This design was run with modified .lib files in place of the original ASAP7 PDK's. Gate delays, capacitances and power were changed (see the excerpt below), so these are not the results of the original ASAP7. The PDK's .lef, .gds and wire RC files are unchanged.

$ cat src/rtl/dmem_arbiter.sv
// -----------------------------------------------------------------------------
// dmem_arbiter
//
// Purpose:
//   Shares the single port of the 32-word data memory between the processor
//   load/store path (port 0) and a test/loader engine (port 1). Arbitration is
//   decided every cycle; a requester may lock the port for consecutive grants,
//   bounded by LOCK_MAX, after which ownership is forcibly released for one
//   contention round. Read data is routed back to the requester that won the
//   read grant, one cycle after that grant.
//
// Handshake (both ports):
//   mN_req is a valid; mN_gnt is the combinational ready/accept. The requester
//   holds req, we, addr, wdata and lock stable until it sees gnt=1 in the same
//   cycle; that cycle is the transfer. A granted read returns mN_rvalid=1 with
//   mN_rdata exactly one cycle later. mN_rdata is 0 whenever mN_rvalid is 0.
//
// Configuration macro:
//   DMEM_ARB_RR_EN  defined   : round-robin contention in IDLE (rr_last).
//                   undefined : port 0 always wins contention in IDLE, except
//                               in the cycle right after a forced release of a
//                               port-0 lock, when port 1 wins.
//
// Ports:
//   clk, rst_n                 clock, asynchronous active-low reset
//   mN_req/we/lock/addr/wdata  requester N access request (N = 0, 1)
//   mN_gnt                     access accepted this cycle (combinational)
//   mN_rvalid/rdata            read return for requester N
//   mem_read/write/addr/wdata  memory strobes, driven from the winner, 0 idle
//   mem_rdata                  memory read data (registered by the memory)
//   o_dbg_state                FSM state: 0 = IDLE, 1 = LOCK0, 2 = LOCK1
// -----------------------------------------------------------------------------
module dmem_arbiter #(
   parameter int ADDR_W   = 5,
   parameter int DATA_W   = 32,
   parameter int LOCK_MAX = 8
) (
   input  logic              clk,
   input  logic              rst_n,

   input  logic              m0_req,
   input  logic              m0_we,
   input  logic              m0_lock,
   input  logic [ADDR_W-1:0] m0_addr,
   input  logic [DATA_W-1:0] m0_wdata,
   output logic              m0_gnt,
   output logic              m0_rvalid,
   output logic [DATA_W-1:0] m0_rdata,

   input  logic              m1_req,
   input  logic              m1_we,
   input  logic              m1_lock,
   input  logic [ADDR_W-1:0] m1_addr,
   input  logic [DATA_W-1:0] m1_wdata,
   output logic              m1_gnt,
   output logic              m1_rvalid,
   output logic [DATA_W-1:0] m1_rdata,

   output logic              mem_read,
   output logic              mem_write,
   output logic [ADDR_W-1:0] mem_addr,
   output logic [DATA_W-1:0] mem_wdata,
   input  logic [DATA_W-1:0] mem_rdata,

   output logic [1:0]        o_dbg_state
);

   localparam logic [7:0] LP_LOCK_MAX = 8'(LOCK_MAX);

   typedef enum logic [1:0] {
      S_IDLE  = 2'd0,
      S_LOCK0 = 2'd1,
      S_LOCK1 = 2'd2
   } state_t;

   state_t            r_state;
   state_t            w_state_nxt;
   logic [7:0]        r_lock_cnt;
   logic [7:0]        w_lock_cnt_nxt;
   logic [7:0]        w_cnt_inc;
   logic              w_at_max;
   logic              r_rd_pend;
   logic              r_rd_port;

   logic              w_gnt0;
   logic              w_gnt1;
   logic              w_any;
   logic              w_win;
   logic              w_we;
   logic              w_lock;
   logic [ADDR_W-1:0] w_addr;
   logic [DATA_W-1:0] w_wdata;

`ifdef DMEM_ARB_RR_EN
   logic              r_rr_last;
`else
   // One-cycle preference for the other port after a forced lock release.
   logic              r_fr_pend;
   logic              r_fr_port;
`endif

   // ---------------------------------------------------------------------------
   // Grant decision. In LOCKk only port k can be granted; the lock owner
   // dropping req for a cycle grants nobody and falls back to IDLE.
   // ---------------------------------------------------------------------------
   always_comb begin
      w_gnt0 = 1'b0;
      w_gnt1 = 1'b0;
      case (r_state)
         S_IDLE: begin
            if (m0_req && m1_req) begin
`ifdef DMEM_ARB_RR_EN
               w_gnt0 = r_rr_last;
               w_gnt1 = ~r_rr_last;
`else
               w_gnt1 = r_fr_pend & ~r_fr_port;
               w_gnt0 = ~(r_fr_pend & ~r_fr_port);
`endif
            end else begin
               w_gnt0 = m0_req;
               w_gnt1 = m1_req;
            end
         end
         S_LOCK0: w_gnt0 = m0_req;
         S_LOCK1: w_gnt1 = m1_req;
         default: begin
            w_gnt0 = 1'b0;
            w_gnt1 = 1'b0;
         end
      endcase
   end

   assign w_any   = w_gnt0 | w_gnt1;
   assign w_win   = w_gnt1;
   assign w_we    = w_win ? m1_we    : m0_we;
   assign w_lock  = w_win ? m1_lock  : m0_lock;
   assign w_addr  = w_win ? m1_addr  : m0_addr;
   assign w_wdata = w_win ? m1_wdata : m0_wdata;

   // Count of locked grants including this one: a lock entry from IDLE is
   // grant number 1. Reaching LOCK_MAX with lock still asserted releases.
   assign w_cnt_inc = (r_state == S_IDLE) ? 8'd1 : (r_lock_cnt + 8'd1);
   assign w_at_max  = (w_cnt_inc == LP_LOCK_MAX);

   // ---------------------------------------------------------------------------
   // Next state: a granted cycle with lock held stays/enters LOCK[winner]
   // unless the bound is reached; every other cycle returns to IDLE.
   // ---------------------------------------------------------------------------
   always_comb begin
      w_state_nxt    = S_IDLE;
      w_lock_cnt_nxt = 8'd0;
      if (w_any && w_lock && !w_at_max) begin
         w_state_nxt    = w_win ? S_LOCK1 : S_LOCK0;
         w_lock_cnt_nxt = w_cnt_inc;
      end
   end

   always_ff @(posedge clk or negedge rst_n) begin
      if (!rst_n) begin
         r_state    <= S_IDLE;
         r_lock_cnt <= 8'd0;
         r_rd_pend  <= 1'b0;
         r_rd_port  <= 1'b0;
`ifdef DMEM_ARB_RR_EN
         r_rr_last  <= 1'b1;
`else
         r_fr_pend  <= 1'b0;
         r_fr_port  <= 1'b0;
`endif
      end else begin
         r_state    <= w_state_nxt;
         r_lock_cnt <= w_lock_cnt_nxt;
         r_rd_pend  <= w_any & ~w_we;
         if (w_any) begin
            r_rd_port <= w_win;
         end
`ifdef DMEM_ARB_RR_EN
         if (w_any) begin
            r_rr_last <= w_win;
         end
`else
         r_fr_pend <= w_any & w_lock & w_at_max;
         if (w_any) begin
            r_fr_port <= w_win;
         end
`endif
      end
   end

   // ---------------------------------------------------------------------------
   // Outputs. Grants and memory strobes are combinational, so they are masked
   // with rst_n to stay 0 while reset is held even if requests are present.
   // ---------------------------------------------------------------------------
   assign m0_gnt    = w_gnt0 & rst_n;
   assign m1_gnt    = w_gnt1 & rst_n;
   assign mem_read  = w_any & ~w_we & rst_n;
   assign mem_write = w_any &  w_we & rst_n;
   assign mem_addr  = (w_any && rst_n) ? w_addr  : '0;
   assign mem_wdata = (w_any && rst_n) ? w_wdata : '0;

   assign m0_rvalid = r_rd_pend & ~r_rd_port;
   assign m1_rvalid = r_rd_pend &  r_rd_port;
   assign m0_rdata  = m0_rvalid ? mem_rdata : '0;
   assign m1_rdata  = m1_rvalid ? mem_rdata : '0;

   assign o_dbg_state = r_state;

endmodule
$ cat config.mk
export PLATFORM = asap7
export DESIGN_NAME = dmem_arbiter
export DESIGN_NICKNAME = d
export VERILOG_FILES = /design/src/rtl/dmem_arbiter.sv
export SDC_FILE = /design/constraint.sdc
export NUM_CORES = 1
export LEC_CHECK = 0
export BUFFER_PORTS_ARGS = -buffer_cell BUFx2_ASAP7_75t_R
export CAP_MARGIN = 20
export CORE_ASPECT_RATIO = 1.4
export CORE_MARGIN = 2.5
export CORE_UTILIZATION = 43
export CORNER = WC
export CTS_CLUSTER_SIZE = 20
export DETAILED_ROUTE_END_ITERATION = 12
export HOLD_SLACK_MARGIN = 3.0
export PLACE_DENSITY_LB_ADDON = 0.12
export SLEW_MARGIN = 20
export SYNTH_ARGS = -nofsm -noshare
export SYNTH_HDL_FRONTEND = slang
export SYNTH_SLANG_ARGS = --single-unit
export TNS_END_PERCENT = 100
export WC_NLDM_LIB_FILES = /design/modified/asap7sc7p5t_AO_RVT_SS_nldm_211120.lib /design/modified/asap7sc7p5t_INVBUF_RVT_SS_nldm_220122.lib /design/modified/asap7sc7p5t_OA_RVT_SS_nldm_211120.lib /design/modified/asap7sc7p5t_SIMPLE_RVT_SS_nldm_211120.lib /design/modified/asap7sc7p5t_SEQ_RVT_SS_nldm_220123.lib
$ cat constraint.sdc
# times in ps, capacitances in fF
create_clock -name clk -period 1090 [get_ports clk]
set_input_delay 218 -clock clk [delete_from_list [all_inputs] [get_ports clk]]
set_output_delay 218 -clock clk [all_outputs]
set_load 1 [all_outputs]
$ cat asap7_excerpts/config.mk
# Excerpt of asap7/config.mk
# The design's config.mk overrides what is set with ?=.
export DONT_USE_CELLS          = *x1p*_ASAP7* *xp*_ASAP7*
export DONT_USE_CELLS          += SDF* ICG*
export MIN_ROUTING_LAYER       ?= M2
export MIN_CLK_ROUTING_LAYER   ?= M4
export MAX_ROUTING_LAYER       ?= M7
$ cat asap7_excerpts/tech.lef
# Excerpt of asap7/lef/asap7_tech_1x_201209.lef
LAYER M2
  TYPE ROUTING ;
  DIRECTION HORIZONTAL ;
  WIDTH 0.018 ;
  PITCH 0.045 0.036 ;
END M2
LAYER M3
  TYPE ROUTING ;
  DIRECTION VERTICAL ;
  PITCH 0.036 ;
  WIDTH 0.018 ;
END M3
LAYER M4
  TYPE ROUTING ;
  DIRECTION HORIZONTAL ;
  PITCH 0.048 ;
  WIDTH 0.024 ;
END M4
LAYER M5
  TYPE ROUTING ;
  DIRECTION VERTICAL ;
  PITCH 0.048 ;
  WIDTH 0.024 ;
END M5
LAYER M6
  TYPE ROUTING ;
  DIRECTION HORIZONTAL ;
  PITCH 0.064 ;
  WIDTH 0.032 ;
END M6
LAYER M7
  TYPE ROUTING ;
  DIRECTION VERTICAL ;
  PITCH 0.064 ;
  WIDTH 0.032 ;
  TYPE ROUTING ;
  DIRECTION VERTICAL ;
END M7
# Excerpt of asap7/lef/asap7sc7p5t_28_R_1x_220121a.lef
SITE asap7sc7p5t
  CLASS CORE ;
  SIZE 0.054 BY 0.270 ;
END asap7sc7p5t
$ cat asap7_excerpts/setRC.tcl
# Excerpt of asap7/setRC.tcl
# kohm/um and fF/um, for estimates until the routed wires are extracted.
set_layer_rc -layer M2 -resistance 4.62311E-02 -capacitance 1.84542E-01
set_layer_rc -layer M3 -resistance 3.63251E-02 -capacitance 1.53955E-01
set_layer_rc -layer M4 -resistance 2.03083E-02 -capacitance 1.89434E-01
set_layer_rc -layer M5 -resistance 1.93005E-02 -capacitance 1.71593E-01
set_layer_rc -layer M6 -resistance 1.18619E-02 -capacitance 1.76146E-01
set_layer_rc -layer M7 -resistance 1.25311E-02 -capacitance 1.47030E-01
set_wire_rc -signal -resistance 3.23151E-02 -capacitance 1.73323E-01
set_wire_rc -clock -resistance 5.13971E-02 -capacitance 1.44549E-01
$ cat asap7_excerpts/modified/cells.lib
/* modified .lib: these are not the original PDK's values */
/* An excerpt, not the whole library; the values are the modified ones that the flow read. It holds,
   for a selection of cell families, the type with the most total area after synthesis (run 1). Some
   cells of the worst setup path after synthesis (run 1) are included. Delay tables are given for
   some arcs of that path, cut to the rows and columns near its slews and loads. Where several
   tables fit an arc's edges, the slowest sets its delay; tables that set no delay on this path are
   left out. Further tables are examples, with their first few index points only. All files have the
   units and conditions of the first. Other cells, attributes and tables are omitted. */
/* /design/modified/asap7sc7p5t_AO_RVT_SS_nldm_211120.lib (modified) */
library (asap7sc7p5t_AO_RVT_SS_nldm_211120) {
  delay_model : table_lookup;
  capacitive_load_unit (1,ff);
  leakage_power_unit : "1pW";
  time_unit : "1ps";
  voltage_unit : "1V";
  nom_voltage : 0.63;
  lu_table_template (delay_template_7x7_x1) {
    variable_1 : input_net_transition;
    variable_2 : total_output_net_capacitance;
  }
  cell (AOI21x1_ASAP7_75t_R) {
    area : 0.11664;
    leakage_power () {
      value : 1645.98;
    }
    pin (Y) {
      direction : output;
      function : "(!A1 * !B) + (!A2 * !B)";
      max_capacitance : 23.04;
      timing () {
        related_pin : "A1";
        timing_sense : negative_unate;
        timing_type : combinational;
        cell_rise (delay_template_7x7_x1) {
          index_1 ("5, 10");
          index_2 ("0.36, 0.72, 1.44");
          values ( \
            "9.03337, 10.877, 14.4269", \
            "9.92505, 11.7821, 15.3833" \
          );
        }
      }
    }
    pin (A1) {
      direction : input;
      capacitance : 0.905916;
      rise_capacitance : 0.898313;
      fall_capacitance : 0.905916;
    }
    pin (A2) {
      direction : input;
      capacitance : 0.77911;
      rise_capacitance : 0.77911;
      fall_capacitance : 0.777131;
    }
    pin (B) {
      direction : input;
      capacitance : 0.938388;
      rise_capacitance : 0.938388;
      fall_capacitance : 0.936531;
    }
  }
}
/* /design/modified/asap7sc7p5t_INVBUF_RVT_SS_nldm_220122.lib (modified) */
library (asap7sc7p5t_INVBUF_RVT_SS_nldm_211120) {
  lu_table_template (delay_template_7x7_x1) {
    variable_1 : input_net_transition;
    variable_2 : total_output_net_capacitance;
  }
  cell (BUFx2_ASAP7_75t_R) {
    area : 0.0729;
    leakage_power () {
      value : 2772.27;
    }
    pin (Y) {
      direction : output;
      function : "A";
      max_capacitance : 92.16;
    }
    pin (A) {
      direction : input;
      capacitance : 0.450785;
      rise_capacitance : 0.450785;
      fall_capacitance : 0.450674;
    }
  }
  cell (BUFx3_ASAP7_75t_R) {
    area : 0.08748;
    pin (Y) {
      direction : output;
      function : "A";
      max_capacitance : 92.16;
      timing () {
        related_pin : "A";
        timing_sense : positive_unate;
        timing_type : combinational;
        cell_fall (delay_template_7x7_x1) {
          index_1 ("10, 20");
          index_2 ("1.44, 2.88, 5.76");
          values ( \
            "32.5114, 36.6768, 43.6143", \
            "37.0063, 41.1758, 48.1304" \
          );
        }
      }
    }
    pin (A) {
      direction : input;
      capacitance : 0.523059;
      rise_capacitance : 0.523014;
      fall_capacitance : 0.523059;
    }
  }
  cell (INVx1_ASAP7_75t_R) {
    area : 0.04374;
    leakage_power () {
      value : 756.659;
    }
    pin (Y) {
      direction : output;
      function : "!A";
      max_capacitance : 46.08;
      timing () {
        related_pin : "A";
        timing_sense : negative_unate;
        timing_type : combinational;
        cell_rise (delay_template_7x7_x1) {
          index_1 ("5, 10");
          index_2 ("0.72, 1.44, 2.88");
          values ( \
            "8.74371, 12.8685, 21.0133", \
            "10.3008, 14.4541, 22.6082" \
          );
        }
      }
    }
    pin (A) {
      direction : input;
      capacitance : 0.723457;
      rise_capacitance : 0.723457;
      fall_capacitance : 0.72264;
    }
  }
}
/* /design/modified/asap7sc7p5t_OA_RVT_SS_nldm_211120.lib (modified) */
library (asap7sc7p5t_OA_RVT_SS_nldm_211120) {
  lu_table_template (delay_template_7x7_x1) {
    variable_1 : input_net_transition;
    variable_2 : total_output_net_capacitance;
  }
  power_lut_template (power_template_7x7_x1) {
    variable_1 : input_transition_time;
    variable_2 : total_output_net_capacitance;
  }
  cell (OA21x2_ASAP7_75t_R) {
    area : 0.10206;
    leakage_power () {
      value : 3618.74;
    }
    pin (Y) {
      direction : output;
      function : "(A1 * B) + (A2 * B)";
      max_capacitance : 92.16;
      timing () {
        related_pin : "B";
        timing_sense : positive_unate;
        timing_type : combinational;
        when : "(A1 * !A2)";
        cell_fall (delay_template_7x7_x1) {
          index_1 ("20, 40");
          index_2 ("1.44, 2.88");
          values ( \
            "32.507, 37.3124", \
            "39.9306, 44.7815" \
          );
        }
      }
      internal_power () {
        related_pin : "B";
        when : "(!A1 * A2)";
        rise_power (power_template_7x7_x1) {
          index_1 ("5, 10");
          index_2 ("1.44, 2.88");
          values ( \
            "0.174821, 0.1825", \
            "0.172375, 0.179784" \
          );
        }
      }
    }
    pin (A1) {
      direction : input;
      capacitance : 0.492485;
      rise_capacitance : 0.487998;
      fall_capacitance : 0.492485;
    }
    pin (A2) {
      direction : input;
      capacitance : 0.521207;
      rise_capacitance : 0.521207;
      fall_capacitance : 0.520459;
    }
    pin (B) {
      direction : input;
      capacitance : 0.510344;
      rise_capacitance : 0.510344;
      fall_capacitance : 0.504525;
    }
  }
}
/* /design/modified/asap7sc7p5t_SIMPLE_RVT_SS_nldm_211120.lib (modified) */
library (asap7sc7p5t_SIMPLE_RVT_SS_nldm_211120) {
  lu_table_template (delay_template_7x7_x1) {
    variable_1 : input_net_transition;
    variable_2 : total_output_net_capacitance;
  }
  power_lut_template (power_template_7x7_x1) {
    variable_1 : input_transition_time;
    variable_2 : total_output_net_capacitance;
  }
  cell (AND2x2_ASAP7_75t_R) {
    area : 0.08748;
    pin (Y) {
      direction : output;
      function : "(A * B)";
      max_capacitance : 92.16;
      timing () {
        related_pin : "B";
        timing_sense : positive_unate;
        timing_type : combinational;
        cell_fall (delay_template_7x7_x1) {
          index_1 ("5, 10, 20");
          index_2 ("1.44, 2.88");
          values ( \
            "36.7391, 42.8187", \
            "38.8721, 44.9392", \
            "43.4841, 49.5481" \
          );
        }
      }
    }
    pin (A) {
      direction : input;
      capacitance : 0.398271;
      rise_capacitance : 0.398271;
      fall_capacitance : 0.389067;
    }
    pin (B) {
      direction : input;
      capacitance : 0.436445;
      rise_capacitance : 0.436;
      fall_capacitance : 0.436445;
    }
  }
  cell (AND3x1_ASAP7_75t_R) {
    area : 0.08748;
    leakage_power () {
      value : 1311.79;
    }
    pin (Y) {
      direction : output;
      function : "(A * B * C)";
      max_capacitance : 46.08;
      internal_power () {
        related_pin : "C";
        rise_power (power_template_7x7_x1) {
          index_1 ("5, 10");
          index_2 ("0.72, 1.44");
          values ( \
            "0.0953098, 0.0988515", \
            "0.0930352, 0.0964983" \
          );
        }
      }
    }
    pin (A) {
      direction : input;
      capacitance : 0.488315;
      rise_capacitance : 0.486871;
      fall_capacitance : 0.488315;
    }
    pin (B) {
      direction : input;
      capacitance : 0.454908;
      rise_capacitance : 0.454908;
      fall_capacitance : 0.446766;
    }
    pin (C) {
      direction : input;
      capacitance : 0.454205;
      rise_capacitance : 0.454205;
      fall_capacitance : 0.444489;
    }
  }
  cell (NAND2x1_ASAP7_75t_R) {
    area : 0.08748;
    leakage_power () {
      value : 928.109;
    }
    pin (Y) {
      direction : output;
      function : "(!A) + (!B)";
      max_capacitance : 46.08;
      timing () {
        related_pin : "A";
        timing_sense : negative_unate;
        timing_type : combinational;
        cell_rise (delay_template_7x7_x1) {
          index_1 ("5, 10");
          index_2 ("2.88, 5.76");
          values ( \
            "22.5263, 36.7997", \
            "23.8647, 38.1131" \
          );
        }
      }
    }
    pin (A) {
      direction : input;
      capacitance : 0.832409;
      rise_capacitance : 0.832409;
      fall_capacitance : 0.803178;
    }
    pin (B) {
      direction : input;
      capacitance : 0.832;
      rise_capacitance : 0.831917;
      fall_capacitance : 0.832;
    }
  }
  cell (NAND2x2_ASAP7_75t_R) {
    area : 0.1458;
    pin (Y) {
      direction : output;
      function : "(!A) + (!B)";
      max_capacitance : 92.16;
      timing () {
        related_pin : "B";
        timing_sense : negative_unate;
        timing_type : combinational;
        cell_fall (delay_template_7x7_x1) {
          index_1 ("20, 40, 80, 160");
          index_2 ("1.44, 2.88");
          values ( \
            "10.6617, 13.474", \
            "13.6994, 17.6034", \
            "17.5465, 22.9444", \
            "22.0572, 29.4767" \
          );
        }
      }
    }
    pin (A) {
      direction : input;
      capacitance : 1.6121;
      rise_capacitance : 1.6121;
      fall_capacitance : 1.5573;
    }
    pin (B) {
      direction : input;
      capacitance : 1.71985;
      rise_capacitance : 1.71985;
      fall_capacitance : 1.71778;
    }
  }
  cell (NOR2x1_ASAP7_75t_R) {
    area : 0.08748;
    leakage_power () {
      value : 2299.3;
    }
    pin (Y) {
      direction : output;
      function : "(!A * !B)";
      max_capacitance : 46.08;
      timing () {
        related_pin : "A";
        timing_sense : negative_unate;
        timing_type : combinational;
        cell_rise (delay_template_7x7_x1) {
          index_1 ("5, 10");
          index_2 ("0.72, 1.44");
          values ( \
            "12.8291, 17.1072", \
            "14.3307, 18.6405" \
          );
        }
      }
    }
    pin (A) {
      direction : input;
      capacitance : 1.04363;
      rise_capacitance : 1.01353;
      fall_capacitance : 1.04363;
    }
    pin (B) {
      direction : input;
      capacitance : 1.06078;
      rise_capacitance : 1.06078;
      fall_capacitance : 1.05886;
    }
  }
  cell (OR3x1_ASAP7_75t_R) {
    area : 0.08748;
    leakage_power () {
      value : 1874.71;
    }
    pin (Y) {
      direction : output;
      function : "(A) + (B) + (C)";
      max_capacitance : 46.08;
      timing () {
        related_pin : "A";
        timing_sense : positive_unate;
        timing_type : combinational;
        cell_rise (delay_template_7x7_x1) {
          index_1 ("5, 10");
          index_2 ("0.72, 1.44, 2.88");
          values ( \
            "19.2508, 24.1277, 33.4729", \
            "20.996, 25.8969, 35.2861" \
          );
        }
      }
    }
    pin (A) {
      direction : input;
      capacitance : 0.560163;
      rise_capacitance : 0.560163;
      fall_capacitance : 0.559408;
    }
    pin (B) {
      direction : input;
      capacitance : 0.521121;
      rise_capacitance : 0.514395;
      fall_capacitance : 0.521121;
    }
    pin (C) {
      direction : input;
      capacitance : 0.521652;
      rise_capacitance : 0.51254;
      fall_capacitance : 0.521652;
    }
  }
  cell (TIEHIx1_ASAP7_75t_R) {
    area : 0.04374;
    leakage_power () {
      value : 1.10595;
    }
    pin (H) {
      direction : output;
      function : "1";
    }
  }
  cell (XNOR2x1_ASAP7_75t_R) {
    area : 0.17496;
    leakage_power () {
      value : 4885.74;
    }
    pin (Y) {
      direction : output;
      function : "(A * B) + (!A * !B)";
      max_capacitance : 46.08;
      timing () {
        related_pin : "A";
        timing_sense : positive_unate;
        timing_type : combinational;
        when : "B";
        cell_rise (delay_template_7x7_x1) {
          index_1 ("5, 10");
          index_2 ("0.72, 1.44");
          values ( \
            "28.2419, 31.6448", \
            "29.6775, 33.0014" \
          );
        }
      }
    }
    pin (A) {
      direction : input;
      capacitance : 1.23986;
      rise_capacitance : 1.22922;
      fall_capacitance : 1.23986;
    }
    pin (B) {
      direction : input;
      capacitance : 1.24771;
      rise_capacitance : 1.24258;
      fall_capacitance : 1.24771;
    }
  }
}
/* /design/modified/asap7sc7p5t_SEQ_RVT_SS_nldm_220123.lib (modified) */
library (asap7sc7p5t_SEQ_RVT_SS_nldm_220123) {
  lu_table_template (delay_template_7x7) {
    variable_1 : input_net_transition;
    variable_2 : total_output_net_capacitance;
  }
  power_lut_template (passive_power_template_7x1) {
    variable_1 : input_transition_time;
  }
  cell (DFFASRHQNx1_ASAP7_75t_R) {
    area : 0.37908;
    leakage_power () {
      value : 5285.79;
    }
    pin (QN) {
      direction : output;
      function : "IQN";
      max_capacitance : 46.08;
      timing () {
        related_pin : "CLK";
        timing_sense : non_unate;
        timing_type : rising_edge;
        cell_rise (delay_template_7x7) {
          index_1 ("5, 10, 20");
          index_2 ("0.72, 1.44, 2.88");
          values ( \
            "61.8371, 68.5044, 79.56", \
            "63.3475, 70.0269, 81.0793", \
            "66.3965, 73.0823, 84.1361" \
          );
        }
      }
    }
    pin (CLK) {
      direction : input;
      capacitance : 0.542477;
      rise_capacitance : 0.542477;
      fall_capacitance : 0.541745;
      internal_power () {
        when : "(!D * !RESETN * !SETN * !QN)";
        rise_power (passive_power_template_7x1) {
          index_1 ("5, 10, 20");
          values ( \
            "0.271703, 0.269691, 0.266504" \
          );
        }
      }
    }
    pin (D) {
      direction : input;
      capacitance : 0.659764;
      rise_capacitance : 0.659764;
      fall_capacitance : 0.652116;
    }
    pin (RESETN) {
      direction : input;
      capacitance : 0.880031;
      rise_capacitance : 0.880031;
      fall_capacitance : 0.876332;
    }
    pin (SETN) {
      direction : input;
      capacitance : 1.28301;
      rise_capacitance : 1.28301;
      fall_capacitance : 1.28238;
    }
    ff (IQN,IQNN) {
      clear : "!SETN";
      clocked_on : "CLK";
      next_state : "!D";
      preset : "!RESETN";
    }
  }
}
The following results are with the modified .lib, not the original.
## Use of the excerpt's cells after synthesis (run 1)

Instances and area:

| cell | count | area (µm²) |
|---|---|---|
| OA21x2 | 75 | 7.654 |
| AND3x1 | 75 | 6.561 |
| DFFASRHQNx1 | 13 | 4.928 |
| AND2x2 | 34 | 2.974 |
| BUFx2 | 22 | 1.604 |
| NAND2x1 | 7 | 0.612 |
| INVx1 | 10 | 0.437 |
| OR3x1 | 4 | 0.350 |
| NAND2x2 | 2 | 0.292 |
| BUFx3 | 3 | 0.262 |
| AOI21x1 | 2 | 0.233 |
| NOR2x1 | 2 | 0.175 |
| XNOR2x1 | 1 | 0.175 |
| TIEHIx1 | 1 | 0.044 |
| types not in the excerpt (16) | 28 | 3.558 |
| total | 279 | 29.860 |

## Slew, load and delay along the worst setup path after synthesis (run 1)

Ideal clock, no wire load.

- Kind: input to output
- Arrival at the input port: 218.0 ps

Arcs:

| cell | arc | edge in and out | slew at the input (ps) | fanout | load (fF) | cell delay (ps) | output arrival (ps) |
|---|---|---|---|---|---|---|---|
| NAND2x1 | A->Y | fall->rise | 0.0 | 3 | 3.12 | 22.4 | 240.4 |
| NAND2x2 | B->Y | rise->fall | 44.0 | 4 | 2.62 | 17.4 | 257.8 |
| AND2x2 | B->Y | fall->fall | 19.3 | 2 | 1.45 | 43.2 | 301.0 |
| BUFx6f | A->Y | fall->fall | 20.1 | 10 | 5.07 | 38.6 | 339.6 |
| BUFx3 | A->Y | fall->fall | 19.6 | 10 | 5.05 | 46.2 | 385.8 |
| OA21x2 | B->Y | fall->fall | 29.7 | 1 | 1.00 | 34.6 | 420.4 |

- Data arrival time: 420.4 ps
- Required time: 872.0 ps
- Path slack: 451.6 ps

The following results are with the modified .lib, not the original.
==> results of run 1 <==
-- through the flow --
| stage | std cells | hold slack (ps) | utilization |
|---|---|---|---|
| after floorplan | 291 | 98.45 | - |
| after CTS | 561 | 103.2 | 0.7112 |
| after global routing | 565 | 106.7 | 0.7200 |
| final | 565 | 104.4 | 0.7200 |
| after detailed placement | 557 | 103.6 | 0.7065 |
| after global placement | 555 | 101.8 | 0.7021 |
-- critical path, delay by kind of cell --
family	cells	cell delay (ps)
AND/OR/NAND/NOR	3	176
buffers and inverters	4	185
AO/OA/AOI/OAI	1	34
-- sequential cells by signal (all words and copies together), names as in the netlist --
name / count
r_lock_cnt: 8
o_dbg_state: 2
r_fr_pend: 1
r_rd_pend: 1
r_rd_port: 1
-- kinds of logic (layout without fill, tap and decap cells) --
kind of cell / after synthesis / count (layout) / share of synthesized area
DFF: 13 / 13 / 0.1650
xor gates and xnor gates: 2 / 2 / 0.01123
AOI/OAI and AO/OA: 83 / 83 / 0.2886
buffers and inverters: 41 / 245 / 0.1035
other: 1 / 13 / 0.001465
and+or+nand+nor: 139 / 139 / 0.4302
-- worst min path at each step --
stage | slack (ps) | cells past startpoint | to | startpoint
final | 104 | 2 | r_lock_cnt[4] | r_lock_cnt[4]
after global routing | 107 | 2 | r_lock_cnt[4] | r_lock_cnt[4]
after CTS | 103 | 2 | r_lock_cnt[4] | r_lock_cnt[4]
after detailed placement | 104 | 2 | r_lock_cnt[4] | r_lock_cnt[4]
after global placement | 102 | 2 | r_lock_cnt[4] | r_lock_cnt[4]
after floorplan | 98 | 2 | r_lock_cnt[4] | r_lock_cnt[4]
-- area by class of cell --
type                            count  area share
Timing Repair Buffer              231      0.3654
Multi-Input combinational cell    224      0.4599
Clock buffer                        4    0.006460
Tie cell                           13     0.01200
Sequential cell                    13      0.1040
Tap cell                           70     0.04306
Inverter                           10    0.009228
-- report_power, final --
part | switching, W | total [W] | leakage, nW | internal [W]
logic | 0.0000141 | 0.0000349 | 846 | 0.0000200
clock network | 0.00000391 | 0.00000716 | 6.24 | 0.00000324
registers | 0.000000429 | 0.00000954 | 33.2 | 0.00000908
-- routing by layer --
layer  global-route usage  share of wire
M2                 0.1530           0.27
M3                 0.1702           0.42
M4                0.06025           0.15
M5                0.08518           0.16
M6                      0              0
M7                      0              0
-- cell usage in the layout (no fill, tap or decap), types with 2 or more instances in the layout --
cell type / instances
AND2x2: 34
AND3x1: 75
AND3x2: 3
AND4x2: 4
AOI21x1: 2
BUFx2: 225
BUFx3: 4
BUFx6f: 6
DFFASRHQNx1: 13
INVx1: 10
NAND2x1: 7
NAND2x2: 2
NOR2x1: 2
OA21x2: 75
OAI21x1: 2
OR2x2: 2
OR3x1: 4
OR5x1: 2
TIEHIx1: 13
==> key figures, run 1 <==
CTS
  • Clock Latency Late Sink: a little under 80 ps
  • Clock H-tree levels: 1
  • CTS tree: built
  • Clk buf depth: 2
  • CTS Root Cell: BUFx2
  • # clock sinks: 13
  • CTS hold repair buffers: 0
  • Setup bufs post-CTS: 0
  • CTS clk-pin slew, worst paths: between 40 and 50 ps
  • # resized after CTS: 0
  • Number of CTS-inserted buffers: 3

Floorplanning
  • # IOs: between 200 and 250
  • Starting Density: 0.4536
  • Die Span X: roughly 12 um
  • Die ar.: approximately 180 sq um
  • Die H: between 10 and 15 um
  • Cell Rows: 35
  • Core area: 65.83 sq um

Synth
  • Avg Inst Size Synth: 0.1070 sq um
  • Top-area cell type share of the netlist area: 0.2563
  • Synth Register Bits: 13
  • Most frequent cells after synthesis: AND3x1 (75), OA21x2 (75), AND2x2 (34), BUFx2 (22), DFFASRHQNx1 (13)
  • Async S/R FF share, synth: 1.000
  • Gate Count Post-Synth: 279
  • Synth cell types: 30
  • Cell taking the most area after synthesis: OA21x2
  • Mapped cell area: between 20 and 30 sq um
  • Synth Flop Type: DFFASRHQNx1
  • Seq/Total Area, Yosys: 0.1650
  • Ys Warns: 1
  • Area contributors post-synth: OA21x2 (26%), AND3x1 (22%), DFFASRHQNx1 (17%)

STA
  • Clk_skew: slightly above 6 ps
  • Crit path time final: about 850 ps
  • RSZ-0062 raised after global routing: no
  • Worst rel slew slack: 0.3451
  • Tcrit/Tclk final: 0.7753
  • Measured slew at the worst slew-check pin: roughly 210 ps
  • Final-report max-slew violation count: 0
  • Final setup vio count: 0
  • Setup_tns: 0 ps
  • Worst Slack Setup Final: roughly 240 ps
  • Final hold viol count: 0
  • Fmax: 1183 MHz

Route
  • Drt wl/cell: ~2.6 um
  • WL M2: 406 um
  • ANT nets after route: 0
  • DRT Pass-1 Iters: 4
  • Residual DRC: 0
  • WL M3: between 600 and 700 um
  • Vias: ~3,700
  • Drt total wl: between 1000 and 1500 um
  • M4 routed WL: 221 um
  • Via/cell ratio: between 6 and 7
  • Initial drt markers: around 140

Pwr
  • Leak: a little under 900 nW
  • Pwr Density: about 1100 nW/um^2
  • Peak VDD IR: roughly 0.34 mV
  • Pwr Total: between 0.00005 and 0.00006 W

Worst setup path
  • Flop2flop setup slack: 646 ps
  • CP Max Fanout: 42
  • Crit Path Class: input port to output port
  • Crit end category: output port
  • Worst r2r path cells: 4
  • FF-to-FF End: r_lock_cnt[3]
  • Worst path cell trace: BUFx2 > NAND2x2 > NAND2x2 > AND2x2 > BUFx6f > BUFx6f > OA21x2 > BUFx2
  • Slowest-stage cell, CP: NAND2x2
  • FF-to-FF Start: o_dbg_state[0]
  • CP arrival: around 630 ps
  • CP Data Required Time: a little under 900 ps
  • Critical path capture point: mem_wdata[19]
  • Largest stage delay, worst path: about 80 ps
  • CP Launch Type: input port
  • CP Launch Point: m1_req

Layout
  • Reg area: slightly below 5 sq um
  • Multi-input logic area: approximately 22 sq um
  • Filler instances: 430
  • Design area: roughly 47 sq um
  • Share of layout cells above drive strength 1: 0.7232
  • P&R area growth vs syn: 58.74%
  • Final #Nets: 610
  • Diode count: 0

Global route
  • Largest net degree at the start of global routing: 43
  • First-pass GRT wire length: 2112 um
  • Grt ovf: 0
  • Vias in the first global route: between 3,000 and 4,000
  • Gr usage total: 0.09403

Run
  • Max-cap violations: 0

Placement
  • Post-Place Setup Slack: about 230 ps
  • Placer Congestion: between 0.5 and 0.6
  • Placed instance area: ~47 sq um
  • DP Wirelength: 1275 um
  • # port buffers: 222

Min path
  • Hold crit path type: register to register

Status
  • Outcome: completed
Note: power is estimated with default switching activity, not from simulation.
==> run 2, diff against run 1 <==
--- a/config.mk
+++ b/config.mk
@@ -9,7 +9,7 @@
 export CAP_MARGIN = 20
 export CORE_ASPECT_RATIO = 1.4
 export CORE_MARGIN = 2.5
-export CORE_UTILIZATION = 43
+export CORE_UTILIZATION = 40
 export CORNER = WC
 export CTS_CLUSTER_SIZE = 20
 export DETAILED_ROUTE_END_ITERATION = 12
==> constraint.sdc (replaced) <==
# times in ps, capacitances in fF
create_clock -name clk -period 850 [get_ports clk]
set_input_delay 170 -clock clk [delete_from_list [all_inputs] [get_ports clk]]
set_output_delay 170 -clock clk [all_outputs]
set_load 1 [all_outputs]
The following results are with the modified .lib, not the original.
==> run 2 against run 1 <==
  * Final cell count grew 1.1%
  * Clock-buffer cell count is the same
  * Sequential cell count is the same
  * Critical endpoint is now mem_wdata[30]
  * Highest routed layer unchanged
==> key figures, run 2 (synthesized netlist as in run 1, its figures left out) <==
Placement
  • Placed instance area: about 47 sq um
  • # port buffers: 222
  • Placer Congestion: ~0.57
  • DP Wirelength: approximately 1200 um
  • Placed insts: roughly 560

Worst setup path
  • CP Data Required Time: between 600 and 700 ps
  • Worst r2r path cells: 5
  • Slowest-stage cell, CP: AND2x2
  • Critical path's top delay family: buffers and inverters
  • Worst path cell trace: BUFx2 > NAND2x2 > NAND2x2 > AND2x2 > BUFx6f > BUFx6f > OA21x2 > BUFx2
  • Crit path buf inv count: 4
  • CP Max Fanout: 22
  • FF-to-FF End: r_lock_cnt[3]
  • Largest stage delay, worst path: between 70 and 80 ps
  • FF-to-FF Start: o_dbg_state[0]
  • Flop2flop setup slack: approximately 360 ps
  • Crit end category: output port
  • CP Launch Type: input port
  • CP arrival: between 500 and 600 ps
  • Crit Path Class: input port to output port

Global route
  • First-pass GRT wire length: ~2000 um
  • Vias in the first global route: between 3,000 and 4,000
  • Grt ovf: 0
  • Gr usage total: 0.08481
  • Largest net degree at the start of global routing: 40

Layout
  • Largest reg by FF count: r_lock_cnt
  • Diode count: 0
  • P&R area growth vs syn: 59.91%
  • Design area: about 48 sq um
  • Most common cell after layout, fill and taps aside: BUFx2
  • Post-route insts no fill: roughly 570
  • Largest register FFs: 8
  • Final #Nets: 612
  • Share of layout cells above drive strength 1: 0.7243
  • Most frequent cells in the layout: BUFx2 (225), AND3x1 (75), OA21x2 (75)

CTS
  • Clk buf depth: 2
  • CTS clk-pin slew, worst paths: approximately 50 ps
  • # resized after CTS: 0
  • Clock H-tree levels: 1
  • Number of CTS-inserted buffers: 3
  • Clock Latency Late Sink: 78 ps
  • CTS tree: built
  • # clock sinks: 13
  • CTS hold repair buffers: 0
  • Setup bufs post-CTS: 0
  • CTS Root Cell: BUFx2

Min path
  • Hold Path Sink: r_lock_cnt[6]
  • Min-delay src: r_lock_cnt[6]
  • Hold crit path type: register to register
  • WHS Path Cells: 2

Route
  • Residual DRC: 0
  • ANT nets after route: 0
  • Drt wl/cell: about 2.5 um
  • Drt total wl: between 1000 and 1500 um
  • Via/cell ratio: between 6 and 7
  • DRT Pass-1 Iters: 2
  • Initial drt markers: 111
  • Vias: ~3,600

STA
  • Clk_skew: around 6.7 ps
  • Hold Slack: about 100 ps
  • Tcrit/Tclk final: 0.8349
  • Fmax: roughly 1400 MHz
  • Crit path time final: just over 700 ps
  • Final-report max-slew violation count: 0
  • Worst rel slew slack: 0.4806
  • Final hold viol count: 0
  • RSZ-0062 raised after global routing: no
  • Final setup vio count: 0
  • Measured slew at the worst slew-check pin: 166.2 ps
  • Setup_tns: 0 ps

Floorplanning
  • Starting Density: 0.4131
  • # IOs: between 200 and 250
  • Core area: 72.29 sq um
  • Die H: around 15 um
  • Cell Rows: 37
  • Die Span X: between 10 and 15 um
  • Die ar.: around 190 sq um

Status
  • Outcome: completed

Pwr
  • Peak VDD IR: just over 0.4 mV
  • Leak: ~890 nW
  • Pwr Density: about 1400 nW/um^2

Run
  • Max-cap violations: 0
## run 2: changes by cell type in the layout (fill, tap and decap cells not counted)
cell | before | now
BUFx6f | 6 | 7
BUFx3 | 4 | 5
## run 2: area by class of cell
class,instances,area [sq um]
Fill cell,452,24.54
Inverter,10,0.4374
Timing Repair Buffer,233,17.55
Tap cell,74,2.158
Tie cell,13,0.5686
Multi-Input combinational cell,224,21.80
Clock buffer,4,0.3062
Sequential cell,13,4.928
## run 2: report_power, final
part / total, W / switching [W] / internal (W)
logic: 0.0000443 / 0.0000177 / 0.0000258
clock network: 0.00000922 / 0.00000506 / 0.00000416
registers: 0.0000123 / 0.000000632 / 0.0000116
## run 2: worst max-delay path by stage
stage / start / endpoint / depth (start not counted)
2_1_floorplan: m0_req / mem_wdata[11] / 6
3_3_place_gp: m1_req / mem_read / 6
3_5_place_dp: m1_req / mem_read / 6
4_1_cts: m1_req / mem_read / 6
5_1_grt: r_rd_port / m1_rdata[2] / 6
6_report: m1_req / mem_wdata[30] / 8
## run 2: per-stage QoR
| stage | setup slack [ps] | power, W | util |
|---|---|---|---|
| final | 140.3 | 0.00006584 | 0.6605 |
| after global routing | 122.2 | 0.00006882 | 0.6605 |
| after CTS | 118.9 | 0.00006538 | 0.6484 |
| after detailed placement | 118.0 | 0.00005644 | 0.6442 |
| after global placement | 124.4 | 0.00005619 | 0.6442 |
| after floorplan | 307.6 | 0.00003984 | - |
## run 2: routing by layer
| metal | up-vias | global-route usage | wire (um) |
|---|---|---|---|
| M1 | 1404 | - | - |
| M6 | 0 | 0 | 0 |
| M7 | - | 0 | 0 |
| M3 | 331 | 0.1509 | 577 |
| M5 | 0 | 0.07851 | 244 |
| M2 | 1711 | 0.1443 | 402 |
| M4 | 142 | 0.04978 | 198 |
## run 2: tightest hold or removal path, stage by stage, from the launching register on
cell and delay, ps:
DFFASRHQNx1 82, NAND2x1 13, AND4x2 34
==> run 3, diff against run 2 <==
==> constraint.sdc (replaced) <==
# times in ps, capacitances in fF
create_clock -name clk -period 680 [get_ports clk]
set_input_delay 136 -clock clk [delete_from_list [all_inputs] [get_ports clk]]
set_output_delay 136 -clock clk [all_outputs]
set_load 1 [all_outputs]
The following results are with the modified .lib, not the original.
==> run 3 against run 2 <==
  * Die area stayed put
  * Total power is 25% higher
  * Cell area is 0.12% lower
  * Clock skew is 0.094 ps higher
  * Clock power is 25% higher
  * Setup slack worse by 76 ps
  * Highest routed layer unchanged
  * Critical path depth is 2 lower
  * Sequential power is 26% higher
  * Critical path type is now register to output port
  * Global-route usage is 0.10 points lower
  * Via count is 0.98% higher
  * Non-clock buffer count stayed put
==> key figures, run 3 (synthesized netlist as in run 1, its figures left out) <==
Status
  • Outcome: completed

CTS
  • Clock Latency Late Sink: just under 80 ps
  • CTS tree: built
  • # resized after CTS: 0
  • # clock sinks: 13
  • Number of CTS-inserted buffers: 3
  • CTS hold repair buffers: 0
  • Clk buf depth: 2
  • CTS Root Cell: BUFx2
  • Setup bufs post-CTS: 0
  • CTS clk-pin slew, worst paths: 49 ps
  • Clock H-tree levels: 1

Placement
  • Placer Congestion: approximately 0.57
  • # port buffers: about 220
  • DP Wirelength: ~1200 um
  • Post-Place Setup Slack: approximately 80 ps
  • Placed instance area: 46.80 sq um

Pwr
  • Cell Int Power: around 0.000052 W
  • Sw frac: 0.3569
  • Pwr Density: about 1700 nW/um^2
  • Combinational fraction of design power: 0.670
  • Leak: approximately 890 nW
  • Pwr Total: just over 0.00008 W
  • Reg power frac: 0.189
  • Sw Pwr: between 0.00002 and 0.00003 W
  • Peak VDD IR: between 0.4 and 0.5 mV
  • Clk pwr share: 0.141

STA
  • Worst Slack Setup Final: 64.54 ps
  • Worst rel slew slack: 0.5470
  • Setup_tns: 0 ps
  • Final setup vio count: 0
  • Crit path time final: ~620 ps
  • Clk_skew: approximately 7 ps
  • RSZ-0062 raised after global routing: no
  • Final-report max-slew violation count: 0
  • Final hold viol count: 0
  • Tcrit/Tclk final: 0.9051
  • Measured slew at the worst slew-check pin: between 100 and 150 ps
  • Fmax: 1625 MHz

Min path
  • Hold crit path type: register to register

Worst setup path
  • Crit Path Class: register to output port
  • CP Launch Type: register
  • Largest stage delay, worst path: a little under 100 ps
  • CP Max Fanout: 24
  • Slowest-stage cell, CP: DFFASRHQNx1
  • Crit end category: output port
  • CP arrival: ~480 ps
  • CP Data Required Time: between 500 and 600 ps
  • Worst path cell trace: NAND2x1 > AOI21x1 > BUFx6f > OA21x2 > OA21x2 > BUFx2
  • CP dominant cell by count: OA21x2

Global route
  • Grt ovf: 0
  • Gr usage total: 0.08379
  • Vias in the first global route: between 3,000 and 4,000
  • Largest net degree at the start of global routing: 40
  • First-pass GRT wire length: 1973 um

Layout
  • Largest register FFs: 8
  • Most frequent cells in the layout: BUFx2 (225), AND3x1 (75), OA21x2 (75)
  • Reg area: 4.928 sq um
  • Final #Nets: 612
  • Multi-input logic area: roughly 22 sq um
  • Most common cell after layout, fill and taps aside: BUFx2
  • Diode count: 0
  • Share of layout cells above drive strength 1: 0.7243
  • P&R area growth vs syn: 59.72%
  • Design area: about 48 sq um
  • Largest reg by FF count: r_lock_cnt
  • Filler instances: roughly 450
  • Util after Layout: 0.6597

Route
  • Via/cell ratio: 6.345
  • Residual DRC: 0
  • Vias: 3,623
  • Initial drt markers: about 180
  • ANT nets after route: 0
  • DRT Pass-1 Iters: 2
  • Drt wl/cell: between 2 and 2.5 um
  • Drt total wl: between 1000 and 1500 um

Floorplanning
  • Cell Rows: 37
  • Core area: ~72 sq um
  • Die H: roughly 15 um
  • Die Span X: around 12 um
  • Starting Density: 0.4131
  • Die ar.: approximately 190 sq um
  • # IOs: around 220

Run
  • Max-cap violations: 0
## run 3: changes by cell type in the layout (fill, tap and decap cells not counted)
| cell | previous run | this run |
|---|---|---|
| BUFx3 | 5 | 6 |
| BUFx6f | 7 | 6 |
## run 3: area by class of cell
| class | instances | share of cell area |
|---|---|---|
| tap | 74 | 0.04525 |
| inverter | 10 | 0.009172 |
| tie | 13 | 0.01192 |
| sequential | 13 | 0.1033 |
| multi-input combinational | 224 | 0.4570 |
| timing repair buffer | 233 | 0.3669 |
| clock buffer | 4 | 0.006420 |
## run 3: final timing paths
check | start | depth (start not counted) | end | slack (ps)
worst max-delay path | o_dbg_state[1] | 6 | mem_wdata[24] | 65
worst min-delay path | r_rd_port | 1 | r_rd_port | 95
worst max register to register | o_dbg_state[1] | 5 | r_lock_cnt[3] | 265
worst min register to register | r_rd_port | 1 | r_rd_port | 95
max in group asynchronous | rst_n | 2 | r_rd_pend | 544
min in group asynchronous | rst_n | 2 | r_lock_cnt[5] | 102
## run 3: critical path, delay by kind of cell (launching register included)
kind	cells	cell delay [ps]
DFF	1	98
buffers and inverters	2	118
AOI/OAI and AO/OA	3	151
and+or+nand+nor	1	30
## run 3: per-layer routing
layer | routed length [um] | GRT usage | up-vias
M1 | - | - | 1405
M2 | 408 | 0.1472 | 1742
M3 | 541 | 0.1415 | 329
M4 | 200 | 0.04956 | 147
M5 | 251 | 0.08198 | 0
M6 | 0 | 0 | 0
M7 | 0 | 0 | -
## run 3: power by group through the flow
stage / clock network, W / registers, W / logic, W
after CTS: 0.0000117 / 0.0000155 / 0.0000546
after global placement: 0 / 0.0000160 / 0.0000541
final: 0.0000115 / 0.0000155 / 0.0000550
after floorplan: 0 / 0.0000157 / 0.0000340
after detailed placement: 0 / 0.0000160 / 0.0000545
after global routing: 0.0000125 / 0.0000156 / 0.0000577
## run 3: through the flow
stage          instances  hold WS (ps)
6_report             571         94.95
5_1_grt              571         99.66
4_1_cts              567         96.77
3_5_place_dp         563         96.97
3_3_place_gp         563         96.36
2_1_floorplan        291         98.45
